This design was run with modified .lib files in place of the original ASAP7 PDK's. Gate delays, capacitances and power were changed (see the excerpt below), so these are not the results of the original ASAP7. The PDK's .lef, .gds and wire RC files are unchanged.

==> src/rtl/bnn_conv_multi_kernel.sv <==
// Binary XNOR-popcount 3x3 convolution over a stream of NxN matrices, NUM_K kernels per matrix.
// Optional macro THRESH_PROG_EN: per-kernel threshold from weight bits[12:9]; otherwise T is fixed at 5.
module bnn_conv_multi_kernel #(
    parameter int DATA_W  = 16,
    parameter int ADDR_W  = 12,
    parameter int MAX_DIM = 16,
    parameter int NUM_K   = 2,
    parameter int WBASE   = 1
) (
    input  logic              clk,
    input  logic              reset_b,
    input  logic              dut_run,
    output logic              dut_busy,
    output logic              dut_error,
    output logic [ADDR_W-1:0] dut_sram_read_address,
    input  logic [DATA_W-1:0] sram_dut_read_data,
    output logic [ADDR_W-1:0] dut_sram_write_address,
    output logic [DATA_W-1:0] dut_sram_write_data,
    output logic              dut_sram_write_enable,
    output logic [ADDR_W-1:0] dut_wmem_read_address,
    input  logic [DATA_W-1:0] wmem_dut_read_data
);
    localparam int DIM_W = $clog2(MAX_DIM + 1);
    localparam int K_W   = (NUM_K > 1) ? $clog2(NUM_K) : 1;
    localparam int WC_W  = $clog2(NUM_K + 2);
    localparam logic [ADDR_W-1:0] A_ONE = ADDR_W'(1);

    typedef enum logic [2:0] {IDLE, LOADW, HDR, FILL, ROW, NEXT, DONE} state_t;

    state_t              state, state_nxt;
    logic                busy_nxt, error_nxt, wr_en_nxt;
    logic [ADDR_W-1:0]   rd_addr_nxt, wr_addr_nxt, w_addr_nxt;
    logic [DATA_W-1:0]   wr_data_nxt;
    logic [ADDR_W-1:0]   base, base_nxt, wr_ptr, wr_ptr_nxt;
    logic [DIM_W-1:0]    dim, dim_nxt, row_cnt, row_nxt;
    logic [1:0]          fill_cnt, fill_nxt;
    logic [K_W-1:0]      k_idx, k_nxt, w_sel;
    logic [WC_W-1:0]     w_cnt, wcnt_nxt;
    logic                shift_en, w_load;

    logic [8:0]          taps [NUM_K];
    logic [8:0]          cur_taps;
    logic [3:0]          thr;
    logic [3:0]          pop;
    logic [MAX_DIM-1:0]  win_top, win_mid;
    logic [2:0][MAX_DIM-1:0] rows;
    logic [DATA_W-1:0]   row_word;
    logic [7:0]          hdr_dim;

`ifdef THRESH_PROG_EN
    logic [3:0] thresh [NUM_K];
    logic       unused_wbits;
    assign thr          = thresh[k_idx];
    assign unused_wbits = ^wmem_dut_read_data[DATA_W-1:13];
`else
    logic       unused_wbits;
    assign thr          = 4'd5;
    assign unused_wbits = ^wmem_dut_read_data[DATA_W-1:9];
`endif

    assign hdr_dim  = sram_dut_read_data[7:0];
    assign cur_taps = taps[k_idx];
    // Window is the two buffered rows plus the row arriving from SRAM this cycle.
    assign rows     = {sram_dut_read_data[MAX_DIM-1:0], win_mid, win_top};

    always_comb begin
        row_word = '0;
        pop      = '0;
        for (int c = 0; c < MAX_DIM - 2; c++) begin
            pop = '0;
            for (int r = 0; r < 3; r++) begin
                for (int x = 0; x < 3; x++) begin
                    pop = pop + {3'b000, cur_taps[3*r+x] ~^ rows[r][c+x]};
                end
            end
            if (c < int'(dim) - 2) begin
                row_word[c] = (pop >= thr);
            end
        end
    end

    always_comb begin
        // NOTE: every signal gets a default before the case, so no path can infer a latch.
        state_nxt   = state;
        busy_nxt    = dut_busy;
        error_nxt   = dut_error;
        rd_addr_nxt = dut_sram_read_address;
        w_addr_nxt  = dut_wmem_read_address;
        wr_addr_nxt = dut_sram_write_address;
        wr_data_nxt = dut_sram_write_data;
        wr_en_nxt   = 1'b0;
        base_nxt    = base;
        dim_nxt     = dim;
        row_nxt     = row_cnt;
        fill_nxt    = fill_cnt;
        k_nxt       = k_idx;
        wcnt_nxt    = w_cnt;
        wr_ptr_nxt  = wr_ptr;
        shift_en    = 1'b0;
        w_load      = 1'b0;
        w_sel       = '0;

        unique case (state)
            IDLE: begin
                if (dut_run) begin
                    state_nxt   = LOADW;
                    busy_nxt    = 1'b1;
                    error_nxt   = 1'b0;
                    w_addr_nxt  = ADDR_W'(WBASE);
                    wcnt_nxt    = '0;
                    rd_addr_nxt = '0;
                    base_nxt    = '0;
                    wr_ptr_nxt  = '0;
                end
            end
            LOADW: begin
                w_addr_nxt = dut_wmem_read_address + A_ONE;
                wcnt_nxt   = w_cnt + WC_W'(1);
                w_load     = (w_cnt != '0);
                w_sel      = K_W'(w_cnt - WC_W'(1));
                if (w_cnt == WC_W'(NUM_K)) begin
                    state_nxt = HDR;
                end
            end
            HDR: begin
                if (sram_dut_read_data == DATA_W'(16'h00FF)) begin
                    state_nxt = DONE;
                end else if (hdr_dim < 8'd3 || hdr_dim > 8'(MAX_DIM)) begin
                    error_nxt = 1'b1;
                    state_nxt = DONE;
                end else begin
                    dim_nxt     = DIM_W'(hdr_dim);
                    k_nxt       = '0;
                    fill_nxt    = '0;
                    rd_addr_nxt = base + A_ONE;
                    state_nxt   = FILL;
                end
            end
            FILL: begin
                // First FILL cycle only presents row 0's address; data follows a cycle later.
                rd_addr_nxt = dut_sram_read_address + A_ONE;
                fill_nxt    = fill_cnt + 2'd1;
                shift_en    = (fill_cnt != 2'd0);
                if (fill_cnt == 2'd2) begin
                    row_nxt   = '0;
                    state_nxt = ROW;
                end
            end
            ROW: begin
                shift_en    = 1'b1;
                wr_en_nxt   = 1'b1;
                wr_addr_nxt = wr_ptr;
                wr_data_nxt = row_word;
                wr_ptr_nxt  = wr_ptr + A_ONE;
                row_nxt     = row_cnt + DIM_W'(1);
                // On the last row the read address already points at the next header; hold it.
                if (row_cnt == dim - DIM_W'(3)) begin
                    state_nxt = NEXT;
                end else begin
                    rd_addr_nxt = dut_sram_read_address + A_ONE;
                end
            end
            NEXT: begin
                if (k_idx == K_W'(NUM_K - 1)) begin
                    base_nxt  = base + ADDR_W'(dim) + A_ONE;
                    state_nxt = HDR;
                end else begin
                    k_nxt       = k_idx + K_W'(1);
                    rd_addr_nxt = base + A_ONE;
                    fill_nxt    = '0;
                    state_nxt   = FILL;
                end
            end
            DONE: begin
                if (!dut_sram_write_enable) begin
                    busy_nxt  = 1'b0;
                    state_nxt = IDLE;
                end
            end
            default: state_nxt = IDLE;
        endcase
    end

    always_ff @(posedge clk) begin
        // NOTE: sequential state uses non-blocking assignments so all registers update together.
        if (reset_b) begin
            state                  <= IDLE;
            dut_busy               <= 1'b0;
            dut_error              <= 1'b0;
            dut_sram_read_address  <= '0;
            dut_sram_write_address <= '0;
            dut_sram_write_data    <= '0;
            dut_sram_write_enable  <= 1'b0;
            dut_wmem_read_address  <= '0;
            base                   <= '0;
            dim                    <= '0;
            row_cnt                <= '0;
            fill_cnt               <= '0;
            k_idx                  <= '0;
            w_cnt                  <= '0;
            wr_ptr                 <= '0;
        end else begin
            state                  <= state_nxt;
            dut_busy               <= busy_nxt;
            dut_error              <= error_nxt;
            dut_sram_read_address  <= rd_addr_nxt;
            dut_sram_write_address <= wr_addr_nxt;
            dut_sram_write_data    <= wr_data_nxt;
            dut_sram_write_enable  <= wr_en_nxt;
            dut_wmem_read_address  <= w_addr_nxt;
            base                   <= base_nxt;
            dim                    <= dim_nxt;
            row_cnt                <= row_nxt;
            fill_cnt               <= fill_nxt;
            k_idx                  <= k_nxt;
            w_cnt                  <= wcnt_nxt;
            wr_ptr                 <= wr_ptr_nxt;
        end
    end

    always_ff @(posedge clk) begin
        if (reset_b) begin
            win_top <= '0;
            win_mid <= '0;
        end else if (shift_en) begin
            win_top <= win_mid;
            win_mid <= sram_dut_read_data[MAX_DIM-1:0];
        end
    end

    // NOTE: the weight bank is only NUM_K small registers, so clearing it on reset is cheap and keeps state deterministic.
    always_ff @(posedge clk) begin
        if (reset_b) begin
            for (int i = 0; i < NUM_K; i++) begin
                taps[i] <= '0;
`ifdef THRESH_PROG_EN
                thresh[i] <= '0;
`endif
            end
        end else if (w_load) begin
            taps[w_sel] <= wmem_dut_read_data[8:0];
`ifdef THRESH_PROG_EN
            thresh[w_sel] <= wmem_dut_read_data[12:9];
`endif
        end
    end

endmodule

==> config.mk <==
export PLATFORM = asap7
export DESIGN_NAME = bnn_conv_multi_kernel
export DESIGN_NICKNAME = d
export VERILOG_FILES = /design/src/rtl/bnn_conv_multi_kernel.sv
export SDC_FILE = /design/constraint.sdc
export NUM_CORES = 1
export LEC_CHECK = 0
export BUFFER_PORTS_ARGS = -buffer_cell BUFx4_ASAP7_75t_R
export CORE_MARGIN = 1.5
export CORE_UTILIZATION = 58
export CORNER = TC
export CTS_BUF_LIST = BUFx2_ASAP7_75t_R BUFx4_ASAP7_75t_R BUFx8_ASAP7_75t_R
export CTS_CLUSTER_DIAMETER = 5
export DETAILED_ROUTE_END_ITERATION = 16
export PLACE_DENSITY = 0.79
export SYNTH_ARGS = -nofsm -noshare
export SYNTH_HDL_FRONTEND = slang
export SYNTH_SLANG_ARGS = --single-unit
export TC_NLDM_LIB_FILES = /design/modified/asap7sc7p5t_AO_RVT_TT_nldm_211120.lib /design/modified/asap7sc7p5t_INVBUF_RVT_TT_nldm_220122.lib /design/modified/asap7sc7p5t_OA_RVT_TT_nldm_211120.lib /design/modified/asap7sc7p5t_SIMPLE_RVT_TT_nldm_211120.lib /design/modified/asap7sc7p5t_SEQ_RVT_TT_nldm_220123.lib
==> constraint.sdc <==
# times in ps, capacitances in fF
create_clock -name clk -period 1860 [get_ports clk]
set_clock_uncertainty 20 [all_clocks]
set_input_delay 186 -clock clk [delete_from_list [all_inputs] [get_ports clk]]
set_output_delay 186 -clock clk [all_outputs]
set_load 5 [all_outputs]
==> asap7_excerpts/config.mk <==
# From asap7/config.mk (excerpt)
# The design's config.mk overrides what is set with ?=.
export DONT_USE_CELLS          = *x1p*_ASAP7* *xp*_ASAP7*
export DONT_USE_CELLS          += SDF* ICG*
export IO_PLACER_H             ?= M4
export IO_PLACER_V             ?= M5
export PLACE_DENSITY ?= 0.60
export MIN_ROUTING_LAYER       ?= M2
export MIN_CLK_ROUTING_LAYER   ?= M4
export MAX_ROUTING_LAYER       ?= M7
==> asap7_excerpts/tech.lef <==
# From asap7/lef/asap7_tech_1x_201209.lef (excerpt)
LAYER M2
  TYPE ROUTING ;
  DIRECTION HORIZONTAL ;
  WIDTH 0.018 ;
  PITCH 0.045 0.036 ;
END M2
LAYER M3
  TYPE ROUTING ;
  DIRECTION VERTICAL ;
  PITCH 0.036 ;
  WIDTH 0.018 ;
END M3
LAYER M4
  TYPE ROUTING ;
  DIRECTION HORIZONTAL ;
  PITCH 0.048 ;
  WIDTH 0.024 ;
END M4
LAYER M5
  TYPE ROUTING ;
  DIRECTION VERTICAL ;
  PITCH 0.048 ;
  WIDTH 0.024 ;
END M5
LAYER M6
  TYPE ROUTING ;
  DIRECTION HORIZONTAL ;
  PITCH 0.064 ;
  WIDTH 0.032 ;
END M6
LAYER M7
  TYPE ROUTING ;
  DIRECTION VERTICAL ;
  PITCH 0.064 ;
  WIDTH 0.032 ;
  TYPE ROUTING ;
  DIRECTION VERTICAL ;
END M7
# From asap7/lef/asap7sc7p5t_28_R_1x_220121a.lef (excerpt)
SITE asap7sc7p5t
  CLASS CORE ;
  SIZE 0.054 BY 0.270 ;
END asap7sc7p5t
==> asap7_excerpts/setRC.tcl <==
# From asap7/setRC.tcl (excerpt)
# kohm/um and fF/um, for estimates until the routed wires are extracted.
set_layer_rc -layer M2 -resistance 4.62311E-02 -capacitance 1.84542E-01
set_layer_rc -layer M3 -resistance 3.63251E-02 -capacitance 1.53955E-01
set_layer_rc -layer M4 -resistance 2.03083E-02 -capacitance 1.89434E-01
set_layer_rc -layer M5 -resistance 1.93005E-02 -capacitance 1.71593E-01
set_layer_rc -layer M6 -resistance 1.18619E-02 -capacitance 1.76146E-01
set_layer_rc -layer M7 -resistance 1.25311E-02 -capacitance 1.47030E-01
set_wire_rc -signal -resistance 3.23151E-02 -capacitance 1.73323E-01
set_wire_rc -clock -resistance 5.13971E-02 -capacitance 1.44549E-01
==> asap7_excerpts/modified/cells.lib <==
/* modified .lib: these are not the original PDK's values */
/* An excerpt, not the whole library; the values are the modified ones that the flow read. It holds,
   for a selection of cell families, the type with the most total area after synthesis. It also
   covers part of the worst setup path after synthesis. Some of that path's arcs have their delay
   table, with only the index points near the path's slews and loads. Where several tables fit an
   arc's edges, the slowest sets its delay; tables that set no delay on this path are left out. The
   other tables are samples, cut to their first index points. Units and nominal conditions, the same
   in each file, are given once. Everything else is left out. */
/* /design/modified/asap7sc7p5t_AO_RVT_TT_nldm_211120.lib (modified) */
library (asap7sc7p5t_AO_RVT_TT_nldm_211120) {
  delay_model : table_lookup;
  capacitive_load_unit (1,ff);
  leakage_power_unit : "1pW";
  time_unit : "1ps";
  voltage_unit : "1V";
  nom_voltage : 0.7;
  lu_table_template (delay_template_7x7_x1) {
    variable_1 : input_net_transition;
    variable_2 : total_output_net_capacitance;
  }
  cell (AO21x1_ASAP7_75t_R) {
    area : 0.08748;
    leakage_power () {
      value : 84.9331;
    }
    pin (Y) {
      direction : output;
      function : "(A1 * A2) + (B)";
    }
    pin (A1) {
      direction : input;
      capacitance : 0.483742;
      rise_capacitance : 0.483742;
      fall_capacitance : 0.476307;
    }
    pin (A2) {
      direction : input;
      capacitance : 0.495917;
      rise_capacitance : 0.495917;
      fall_capacitance : 0.495561;
    }
    pin (B) {
      direction : input;
      capacitance : 0.496541;
      rise_capacitance : 0.491124;
      fall_capacitance : 0.496541;
    }
  }
  cell (AOI21x1_ASAP7_75t_R) {
    area : 0.11664;
    pin (Y) {
      direction : output;
      function : "(!A1 * !B) + (!A2 * !B)";
      timing () {
        related_pin : "A2";
        timing_sense : negative_unate;
        timing_type : combinational;
        cell_rise (delay_template_7x7_x1) {
          index_1 ("10, 20");
          index_2 ("0.36, 0.72, 1.44");
          values ( \
            "10.1029, 11.5085, 14.3438", \
            "12.3444, 13.9751, 16.998" \
          );
        }
      }
    }
    pin (A1) {
      direction : input;
      capacitance : 0.967892;
      rise_capacitance : 0.955982;
      fall_capacitance : 0.967892;
    }
    pin (A2) {
      direction : input;
      capacitance : 0.838061;
      rise_capacitance : 0.838061;
      fall_capacitance : 0.837345;
    }
    pin (B) {
      direction : input;
      capacitance : 0.986902;
      rise_capacitance : 0.986902;
      fall_capacitance : 0.985188;
    }
  }
}
/* /design/modified/asap7sc7p5t_INVBUF_RVT_TT_nldm_220122.lib (modified) */
library (asap7sc7p5t_INVBUF_RVT_TT_nldm_211120) {
  lu_table_template (delay_template_7x7_x1) {
    variable_1 : input_net_transition;
    variable_2 : total_output_net_capacitance;
  }
  cell (BUFx2_ASAP7_75t_R) {
    area : 0.0729;
    leakage_power () {
      value : 140.519;
    }
    pin (Y) {
      direction : output;
      function : "A";
      timing () {
        related_pin : "A";
        timing_sense : positive_unate;
        timing_type : combinational;
        cell_rise (delay_template_7x7_x1) {
          index_1 ("5, 10, 20, 40, 80");
          index_2 ("2.88, 5.76, 11.52, 23.04");
          values ( \
            "24.5936, 31.8498, 45.7415, 73.1675", \
            "26.668, 34.0571, 47.8661, 75.2618", \
            "30.618, 37.8421, 51.6479, 79.1003", \
            "37.248, 44.5475, 58.4123, 85.7942", \
            "46.1856, 53.538, 67.4773, 94.924" \
          );
        }
      }
    }
    pin (A) {
      direction : input;
      capacitance : 0.486194;
      rise_capacitance : 0.486194;
      fall_capacitance : 0.486149;
    }
  }
  cell (INVx1_ASAP7_75t_R) {
    area : 0.04374;
    leakage_power () {
      value : 62.9253;
    }
    pin (Y) {
      direction : output;
      function : "!A";
    }
    pin (A) {
      direction : input;
      capacitance : 0.564134;
      rise_capacitance : 0.564134;
      fall_capacitance : 0.563879;
    }
  }
  cell (INVx3_ASAP7_75t_R) {
    area : 0.0729;
    pin (Y) {
      direction : output;
      function : "!A";
      timing () {
        related_pin : "A";
        timing_sense : negative_unate;
        timing_type : combinational;
        cell_rise (delay_template_7x7_x1) {
          index_1 ("20, 40");
          index_2 ("2.88, 5.76, 11.52");
          values ( \
            "15.5142, 21.0218, 30.3628", \
            "21.0115, 28.5414, 39.7305" \
          );
        }
      }
    }
    pin (A) {
      direction : input;
      capacitance : 1.60784;
      rise_capacitance : 1.60682;
      fall_capacitance : 1.60784;
    }
  }
}
/* /design/modified/asap7sc7p5t_OA_RVT_TT_nldm_211120.lib (modified) */
library (asap7sc7p5t_OA_RVT_TT_nldm_211120) {
  lu_table_template (delay_template_7x7_x1) {
    variable_1 : input_net_transition;
    variable_2 : total_output_net_capacitance;
  }
  cell (OA211x2_ASAP7_75t_R) {
    area : 0.11664;
    leakage_power () {
      value : 110.912;
    }
    pin (Y) {
      direction : output;
      function : "(A1 * B * C) + (A2 * B * C)";
      timing () {
        related_pin : "A1";
        timing_sense : positive_unate;
        timing_type : combinational;
        cell_rise (delay_template_7x7_x1) {
          index_1 ("5, 10");
          index_2 ("1.44, 2.88, 5.76");
          values ( \
            "27.6122, 32.0065, 39.3433", \
            "29.0911, 33.4909, 40.819" \
          );
        }
      }
    }
    pin (A1) {
      direction : input;
      capacitance : 0.405116;
      rise_capacitance : 0.400992;
      fall_capacitance : 0.405116;
    }
    pin (A2) {
      direction : input;
      capacitance : 0.429034;
      rise_capacitance : 0.42882;
      fall_capacitance : 0.429034;
    }
    pin (B) {
      direction : input;
      capacitance : 0.326864;
      rise_capacitance : 0.326864;
      fall_capacitance : 0.321666;
    }
    pin (C) {
      direction : input;
      capacitance : 0.335697;
      rise_capacitance : 0.335697;
      fall_capacitance : 0.32856;
    }
  }
}
/* /design/modified/asap7sc7p5t_SIMPLE_RVT_TT_nldm_211120.lib (modified) */
library (asap7sc7p5t_SIMPLE_RVT_TT_nldm_211120) {
  lu_table_template (delay_template_7x7_x1) {
    variable_1 : input_net_transition;
    variable_2 : total_output_net_capacitance;
  }
  power_lut_template (power_template_7x7_x1) {
    variable_1 : input_transition_time;
    variable_2 : total_output_net_capacitance;
  }
  cell (AND3x1_ASAP7_75t_R) {
    area : 0.08748;
    leakage_power () {
      value : 131.996;
    }
    pin (Y) {
      direction : output;
      function : "(A * B * C)";
    }
    pin (A) {
      direction : input;
      capacitance : 0.471804;
      rise_capacitance : 0.471282;
      fall_capacitance : 0.471804;
    }
    pin (B) {
      direction : input;
      capacitance : 0.442412;
      rise_capacitance : 0.442412;
      fall_capacitance : 0.432881;
    }
    pin (C) {
      direction : input;
      capacitance : 0.441832;
      rise_capacitance : 0.441832;
      fall_capacitance : 0.431422;
    }
  }
  cell (AND4x1_ASAP7_75t_R) {
    area : 0.10206;
    pin (Y) {
      direction : output;
      function : "(A * B * C * D)";
      timing () {
        related_pin : "A";
        timing_sense : positive_unate;
        timing_type : combinational;
        cell_fall (delay_template_7x7_x1) {
          index_1 ("5, 10, 20, 40");
          index_2 ("0.72, 1.44");
          values ( \
            "12.4821, 14.8459", \
            "14.1357, 16.5179", \
            "17.1293, 19.5127", \
            "21.2771, 23.8172" \
          );
        }
      }
    }
    pin (A) {
      direction : input;
      capacitance : 0.475696;
      rise_capacitance : 0.47477;
      fall_capacitance : 0.475696;
    }
    pin (B) {
      direction : input;
      capacitance : 0.442017;
      rise_capacitance : 0.442017;
      fall_capacitance : 0.432935;
    }
    pin (C) {
      direction : input;
      capacitance : 0.439443;
      rise_capacitance : 0.439443;
      fall_capacitance : 0.428872;
    }
    pin (D) {
      direction : input;
      capacitance : 0.454223;
      rise_capacitance : 0.454223;
      fall_capacitance : 0.443842;
    }
  }
  cell (FAx1_ASAP7_75t_R) {
    area : 0.20412;
    leakage_power () {
      value : 277.968;
    }
    pin (CON) {
      direction : output;
      function : "(!A * !B) + (!A * !CI) + (!B * !CI)";
      internal_power () {
        related_pin : "CI";
        when : "(!A * B)";
        rise_power (power_template_7x7_x1) {
          index_1 ("5, 10, 20");
          index_2 ("0.72, 1.44, 2.88");
          values ( \
            "0.139035, 0.139575, 0.140086", \
            "0.138052, 0.138527, 0.139156", \
            "0.135051, 0.136492, 0.137384" \
          );
        }
      }
    }
    pin (SN) {
      direction : output;
      function : "(A * B * !CI) + (A * !B * CI) + (!A * B * CI) + (!A * !B * !CI)";
      timing () {
        related_pin : "CON";
        timing_sense : negative_unate;
        timing_type : combinational_rise;
        when : "(!A * !B * CI)";
        cell_rise (delay_template_7x7_x1) {
          index_1 ("40, 80");
          index_2 ("0.72, 1.44");
          values ( \
            "26.0634, 32.7617", \
            "34.4101, 43.8082" \
          );
        }
      }
    }
    pin (A) {
      direction : input;
      capacitance : 1.99139;
      rise_capacitance : 1.98739;
      fall_capacitance : 1.99139;
    }
    pin (B) {
      direction : input;
      capacitance : 2.17641;
      rise_capacitance : 2.17549;
      fall_capacitance : 2.17641;
    }
    pin (CI) {
      direction : input;
      capacitance : 1.62896;
      rise_capacitance : 1.62661;
      fall_capacitance : 1.62896;
    }
  }
  cell (NAND2x1_ASAP7_75t_R) {
    area : 0.08748;
    leakage_power () {
      value : 69.339;
    }
    pin (Y) {
      direction : output;
      function : "(!A) + (!B)";
      timing () {
        related_pin : "A";
        timing_sense : negative_unate;
        timing_type : combinational;
        cell_rise (delay_template_7x7_x1) {
          index_1 ("5, 10, 20");
          index_2 ("0.72, 1.44");
          values ( \
            "7.8866, 10.1394", \
            "9.1903, 11.517", \
            "11.9705, 14.2534" \
          );
        }
      }
    }
    pin (A) {
      direction : input;
      capacitance : 1.04959;
      rise_capacitance : 1.04959;
      fall_capacitance : 1.01121;
    }
    pin (B) {
      direction : input;
      capacitance : 1.04975;
      rise_capacitance : 1.04817;
      fall_capacitance : 1.04975;
    }
  }
  cell (NOR2x1_ASAP7_75t_R) {
    area : 0.08748;
    leakage_power () {
      value : 73.8565;
    }
    pin (Y) {
      direction : output;
      function : "(!A * !B)";
      timing () {
        related_pin : "A";
        timing_sense : negative_unate;
        timing_type : combinational;
        cell_rise (delay_template_7x7_x1) {
          index_1 ("5, 10");
          index_2 ("0.72, 1.44");
          values ( \
            "11.5852, 15.0874", \
            "13.4621, 16.9919" \
          );
        }
      }
    }
    pin (A) {
      direction : input;
      capacitance : 0.720979;
      rise_capacitance : 0.693895;
      fall_capacitance : 0.720979;
    }
    pin (B) {
      direction : input;
      capacitance : 0.73237;
      rise_capacitance : 0.73237;
      fall_capacitance : 0.730591;
    }
  }
  cell (OR3x1_ASAP7_75t_R) {
    area : 0.08748;
    leakage_power () {
      value : 115.58;
    }
    pin (Y) {
      direction : output;
      function : "(A) + (B) + (C)";
      timing () {
        related_pin : "C";
        timing_sense : positive_unate;
        timing_type : combinational;
        cell_fall (delay_template_7x7_x1) {
          index_1 ("5, 10");
          index_2 ("0.72, 1.44");
          values ( \
            "21.8093, 24.5978", \
            "22.6777, 25.4832" \
          );
        }
      }
    }
    pin (A) {
      direction : input;
      capacitance : 0.538273;
      rise_capacitance : 0.538273;
      fall_capacitance : 0.536365;
    }
    pin (B) {
      direction : input;
      capacitance : 0.503286;
      rise_capacitance : 0.492986;
      fall_capacitance : 0.503286;
    }
    pin (C) {
      direction : input;
      capacitance : 0.503547;
      rise_capacitance : 0.492285;
      fall_capacitance : 0.503547;
    }
  }
  cell (TIELOx1_ASAP7_75t_R) {
    area : 0.04374;
    leakage_power () {
      value : 1.3907;
    }
    pin (L) {
      direction : output;
      function : "0";
    }
  }
  cell (XNOR2x2_ASAP7_75t_R) {
    area : 0.16038;
    leakage_power () {
      value : 316.96;
    }
    pin (Y) {
      direction : output;
      function : "(A * B) + (!A * !B)";
      timing () {
        related_pin : "B";
        timing_sense : negative_unate;
        timing_type : combinational;
        when : "!A";
        cell_fall (delay_template_7x7_x1) {
          index_1 ("40, 80");
          index_2 ("1.44, 2.88");
          values ( \
            "41.3186, 44.8858", \
            "46.8353, 50.3767" \
          );
        }
      }
      internal_power () {
        related_pin : "B";
        when : "!A";
        rise_power (power_template_7x7_x1) {
          index_1 ("5, 10");
          index_2 ("1.44, 2.88");
          values ( \
            "0.323196, 0.328369", \
            "0.320583, 0.325542" \
          );
        }
      }
    }
    pin (A) {
      direction : input;
      capacitance : 1.01156;
      rise_capacitance : 1.00713;
      fall_capacitance : 1.01156;
    }
    pin (B) {
      direction : input;
      capacitance : 0.977962;
      rise_capacitance : 0.977962;
      fall_capacitance : 0.869201;
    }
  }
}
/* /design/modified/asap7sc7p5t_SEQ_RVT_TT_nldm_220123.lib (modified) */
library (asap7sc7p5t_SEQ_RVT_TT_nldm_220123) {
  lu_table_template (delay_template_7x7) {
    variable_1 : input_net_transition;
    variable_2 : total_output_net_capacitance;
  }
  power_lut_template (passive_power_template_7x1) {
    variable_1 : input_transition_time;
  }
  cell (DFFHQNx1_ASAP7_75t_R) {
    area : 0.2916;
    leakage_power () {
      value : 174.6;
    }
    pin (QN) {
      direction : output;
      function : "IQN";
      timing () {
        related_pin : "CLK";
        timing_sense : non_unate;
        timing_type : rising_edge;
        cell_fall (delay_template_7x7) {
          index_1 ("5, 10, 20");
          index_2 ("0.72, 1.44, 2.88");
          values ( \
            "60.3773, 67.3367, 78.3967", \
            "62.6899, 69.6474, 80.7085", \
            "67.0409, 74.0004, 85.0592" \
          );
        }
      }
    }
    pin (CLK) {
      direction : input;
      capacitance : 0.346557;
      rise_capacitance : 0.346361;
      fall_capacitance : 0.346557;
      internal_power () {
        when : "(!D * !QN)";
        fall_power (passive_power_template_7x1) {
          index_1 ("5, 10");
          values ( \
            "0.453331, 0.45062" \
          );
        }
      }
    }
    pin (D) {
      direction : input;
      capacitance : 0.40794;
      rise_capacitance : 0.40794;
      fall_capacitance : 0.405665;
    }
    ff (IQN,IQNN) {
      clocked_on : "CLK";
      next_state : "!D";
    }
  }
}
# results with the modified .lib
* Word level (Yosys, flattened, before mapping) *
Memories as Yosys holds them, arrays and structs flattened. A register that Yosys moved wholly into a read port is not among the register bits.
Index checks and enable logic that the tools add are counted.

cells by class
  $add $sub $neg = 125
  order comparisons = 30
  equal/unequal tests = 21
  mux-type cells = 67
  bitwise logic cells = 128
  reductions and logical operators = 25

operator list
  cell                                                                          number
  4-bit by 1-bit adder with 4-bit output                                        70
  1-bit bitwise XNOR                                                            126
  12-bit 2-to-1 mux                                                             7
  12-bit one-hot mux with 2 select lines                                        3
  12-bit by 1-bit adder with 12-bit output (second input constant)              5
  12-bit one-hot mux with 5 select lines                                        1
  3-bit by 1-bit adder with 4-bit output                                        14
  4-bit by 3-bit >= comparator with 1-bit output (second input constant)        14
  2-bit by 1-bit adder with 3-bit output                                        14
  5-bit by 6-bit less-than comparator with 1-bit output (first input constant)  6
  1-bit 2-to-1 mux                                                              35
  1-bit by 1-bit adder with 2-bit output                                        14
  4-bit by 6-bit less-than comparator with 1-bit output (first input constant)  4
  2-bit inequality test (second input constant)                                 11
  3-bit 2-to-1 mux                                                              7
  3-bit one-hot mux with 7 select lines                                         1
  2-bit nonzero test                                                            9
  16-bit by 8-bit equality test with 1-bit output (second input constant)       1
  12-bit by 5-bit adder with 12-bit output                                      1
  3-bit by 6-bit less-than comparator with 1-bit output (first input constant)  2
  3-bit AND reduction                                                           4
  5-bit one-hot mux with 2 select lines                                         1
  3-bit equality test (second input constant)                                   3
  9-bit 2-to-1 mux                                                              1
  29 further kinds                                                              42

word-level totals
  register bits = 127
  bits in writable memories = 18
  input bits = 35
  memories kept = 1

memories
  memory  depth  bits a word  read ports  clocked after memory_dff  wr ports  RTL line  RTL
  taps    2      9            1           1                         2         41        logic [8:0] taps [NUM_K];

* Depth between registers and ports, before layout *
  word-level depth = 11
  depth in mapped cells = 16

* Worst setup path after synthesis *
OpenSTA, ideal clock, no wires.

  path kind = register -> register
  from = register with a tool-made name
  to = register dut_sram_write_data[13]
  library setup time = 28.7 ps
  arrival = 654.1 ps
  data required time = 1,811.3 ps
  setup slack = 1,157.2 ps
  stages on the path, launching flop included = 16
  buffers on the path = 3
  cells stage by stage = DFFHQNx1 > BUFx2 > INVx3 > AO21x1 > BUFx2 > BUFx2 > XNOR2x2 > FAx1 > FAx1 > FAx1 > FAx1 > INVx1 > AND4x1 > OR3x1 > AO21x1 > AOI21x1

RTL lines
  element               RTL line  RTL
  end signal, assigned  208       dut_sram_write_data <= wr_data_nxt;
  end, declared         18        output logic [DATA_W-1:0] dut_sram_write_data,

* Cells and area after synthesis, for the excerpt's cell types *
cells by type
  library cell      number  area of all instances (um2)
  DFFHQNx1          146     42.574
  XNOR2x2           113     18.123
  FAx1              44      8.981
  BUFx2             123     8.967
  OA211x2           71      8.281
  NAND2x1           77      6.736
  AO21x1            74      6.474
  INVx1             131     5.730
  OR3x1             57      4.986
  AND3x1            46      4.024
  AOI21x1           25      2.916
  NOR2x1            31      2.712
  AND4x1            10      1.021
  INVx3             1       0.073
  TIELOx1           1       0.044
  other types (31)  294     34.963
  all cells         1,244   156.604

* Slew, load and delay along the worst setup path after synthesis *
OpenSTA, ideal clock, no wires.

start of the path
  path kind = register -> register
  launch clock arrival = 0.0 ps

arcs
  library cell  timing arc  transitions   input slew (ps)  fanout  load capacitance (fF)  cell delay (ps)  arrival at the output (ps)
  DFFHQNx1      CLK to QN   rise to fall  0.0              1       0.49                   55.8             55.8
  BUFx2         A to Y      fall to fall  22.2             10      5.40                   38.5             94.3
  INVx3         A to Y      fall to rise  27.2             9       6.29                   24.6             119.0
  AO21x1        A2 to Y     rise to rise  30.2             1       0.49                   22.0             140.9
  BUFx2         A to Y      rise to rise  9.5              5       4.40                   30.3             171.3
  BUFx2         A to Y      rise to rise  27.8             10      9.78                   50.1             221.4
  XNOR2x2       B to Y      rise to fall  55.7             1       2.18                   45.3             266.7
  FAx1          B to CON    fall to rise  14.6             2       3.05                   50.5             317.2
  FAx1          CON to SN   rise to fall  86.0             1       1.99                   42.5             359.6
  FAx1          A to SN     fall to fall  57.2             1       1.99                   90.7             450.3
  FAx1          A to CON    fall to rise  68.7             2       2.47                   60.3             510.7
  FAx1          A to CON    rise to fall  82.9             1       0.56                   33.4             544.1
  FAx1          CON to SN   fall to rise  43.8             1       0.56                   25.4             569.4
  INVx1         A to Y      rise to fall  49.6             1       0.48                   15.4             584.9
  AND4x1        A to Y      fall to fall  17.3             1       0.50                   15.6             600.4
  OR3x1         C to Y      fall to fall  7.2              1       0.50                   21.3             621.8
  AO21x1        B to Y      fall to fall  8.4              1       0.84                   21.9             643.7
  AOI21x1       A2 to Y     fall to rise  10.6             1       0.41                   10.4             654.1

at the end point
  arrival = 654.1 ps
  data required time = 1,811.3 ps
  setup slack = 1,157.2 ps

# results with the modified .lib
==> impl_results.md <==
- Status: complete, no violations
- Starting Density: 0.589
- Peak Freq: around 1300 MHz
- PostCTS Resize Cnt: 0
- Via density: 7.64
- Placed cells: 1297
- Grt total ovfl: 0
- Yosys top cell by area: DFFHQNx1
- Top-area cell type share of the netlist area: 0.272
- Routed length on M4: 303 um
- Syn_area_per_cell: 0.126 um2
- Largest cells by area after synthesis: DFFHQNx1, XNOR2x2, FAx1, BUFx2, OA211x2
- CP max FO: 14
- Final period util: 0.412
- PortBufs: 80
- Leakage: 149 nW
- CP required: around 1900 ps
- Share of cells above drive strength 1: 0.388
- Seq/Total Area, Yosys: 0.272
- Clock sink count: 146
- Detail Route Antenna Nets: 0
- Final Util: 0.604
- Setup TNS: 0 ps
- Share of flip-flops with an asynchronous set or reset: 0
- Register bit count reported by yosys: about 150
- DRC Markers: 0
- Fin cells: about 1300
- Startpoint types: flop
- Area grow syn2layout: 2.65%
- Synthesized cell area: 157 um2
- Crit path DAT: 832 ps
- Hold Buf Count CTS: 0
- Total power: slightly below 500 uW
- Post-CTS setup buffer count: 0
- First-pass GRT wire length: 4680 um
- WS Path Type: flop to flop
- Filler cell count: 1383
- H-tree lvl count: 4
- Worst-margin pin slew: 258 ps
- Vias in the first global route: 9568
- CP Capture Type: flop
- Netlist cell types: 46
- Initial DRC count: 262
- Post-DP HPWL: 2070 um
- Final setup fails: 0
- Hold crit path type: flop to flop
- Slew HR: 0.194
- Post-route cell area: 161 um2
- Root Driver: BUFx4
- GPL Wtd Cong: 0.551
- Worst reg2reg path depth: 10
- Ant. Diodes: 0
- Simple-Gate Fraction of Synth Area: 0.192
- Max-cap violations: 0
- Fin nets: 1275
- Ys flop type: DFFHQNx1
- Post-synth top cells: DFFHQNx1, INVx1, BUFx2
- RSZ-0062 raised after global routing: no
- Compound-Gate Fraction of Synth Area: 0.200
- Drt wl/cell: 2.17 um
- Clk slew on worst S/H paths: a little under 20 ps
- Ports: 90
- Hold Fails Final Rpt: 0
- Multi-input logic area: 96.1 um2
- M3 wire length: 1490 um
- Largest net degree at the start of global routing: 79
- Fin Hold WS: 43.6 ps
- Count leader, synth: DFFHQNx1
- Fin worst setup slack: about 1100 ps
- Ys Warns: 1
- Post-Place Worst Slack: 1100 ps
- Adder-Cell Fraction of Synth Area: 0.0691
- Minimum clock period: 766 ps
- CTS tree: built
- Row count: 60
- Placed cell area: between 150 and 200 um2
- Die W: 19.4 um
- PD cells: around 3000 nW/um2
- DR pass1 iterations: 4
- Core area: 266 um2
- Total global-route track usage: 0.0925
- Die footprint: 378 um2
- CTS max path bufs: 2
- M2 wire length: 1040 um
- Clock latency on the worst-skew pair: 94 ps
- Post-synthesis xor/xnor area fraction: 0.153
- Pins Over Slew Limit: 0
- WHS Path Cells: 1
- Routed wire length: roughly 2900 um
- Via Count: 10100
- Num CTS Buffers: 17
- Largest family of logic cells by synthesized area: compound AO/OA/AOI/OAI gates
- Synthesized instance count: 1244
- Sequential Area: 42.6 um2
- Chip height: 19.4 um
- Peak VDD IR: roughly 0.0017 V
==> path summary, 6_finish.rpt <==
| check | to | start | slack (ps) |
|---|---|---|---|
| max | dut_sram_write_data[12]$_SDFFE_PP0P_ | flop | 1094 |
| min reg2reg | dut_sram_write_data[7]$_SDFFE_PP0P_ | dut_sram_write_data[7]$_SDFFE_PP0P_ | 44 |
| min | dut_sram_write_data[7]$_SDFFE_PP0P_ | dut_sram_write_data[7]$_SDFFE_PP0P_ | 44 |
| max reg2reg | dut_sram_write_data[12]$_SDFFE_PP0P_ | flop | 1094 |
==> kinds of logic (layout without fill, tap and decap cells) <==
family                     Yosys count  count (layout)
DFF                                146             146
other                                1               2
adders and majority gates           58              58
buffers and inverters              284             247
xor gates and xnor gates           149             149
and+or+nand+nor                    328             328
AOI/OAI and AO/OA                  278             278
==> flip-flops by register name, indices dropped and copies added, names as in the netlist, named ones only <==
signal	flops
state	3
dut_error	1
win_top	16
base	12
dut_sram_write_enable	1
row_cnt	5
dut_sram_write_address	12
dim	5
dut_busy	1
taps	18
dut_sram_read_address	12
w_cnt	2
dut_sram_write_data	14
wr_ptr	12
win_mid	16
k_idx	1
fill_cnt	2
dut_wmem_read_address	12
==> power by group <==
| group | leakage [nW] | internal, mW | switching (mW) |
|---|---|---|---|
| logic | 118 | 0.125 | 0.193 |
| registers | 24.5 | 0.0923 | 0.0185 |
| clock network | 5.85 | 0.0282 | 0.0313 |
==> critical path, stage by stage, from the launching register on <==
cell	delay, ps
DFFHQNx1	106
INVx3	44
AO21x1	94
XNOR2x2	57
FAx1	100
FAx1	99
FAx1	71
FAx1	67
OR4x1	32
OA211x2	36
AO21x1	22
==> cell usage in the layout (no fill, tap or decap), types with 25 or more instances in the layout <==
| master | netlist | final |
|---|---|---|
| AND2x2 | 43 | 43 |
| OR3x1 | 57 | 57 |
| NOR2x1 | 31 | 31 |
| DFFHQNx1 | 146 | 146 |
| OR4x1 | 27 | 27 |
| INVx1 | 131 | 130 |
| BUFx4 | 0 | 81 |
| OA21x2 | 30 | 30 |
| OA211x2 | 71 | 71 |
| AOI21x1 | 25 | 25 |
| AO21x1 | 74 | 74 |
| XNOR2x2 | 113 | 113 |
| NAND2x1 | 77 | 77 |
| OAI21x1 | 33 | 33 |
| AND3x1 | 46 | 46 |
| XOR2x2 | 35 | 35 |
| FAx1 | 44 | 44 |
==> layout make-up <==
class | count | share of cell area
repair buffers | 82 | 0.0519
multi-input cells | 813 | 0.598
flip-flops and latches | 146 | 0.265
inverters | 134 | 0.0369
clock buffers | 21 | 0.0211
well taps | 120 | 0.0218
tie cells | 2 | 0.000544
clock inverters | 10 | 0.00517
==> layer usage <==
layer | GRT usage | vias to the layer above | part of all wire
M7 | 0 | - | 0
M6 | 0 | 0 | 0
M5 | 0.0189 | 0 | 0.019
M4 | 0.0277 | 60 | 0.11
M3 | 0.194 | 555 | 0.52
M2 | 0.208 | 5614 | 0.36
M1 | - | 3911 | -
Power figures use the tool's default switching activity.
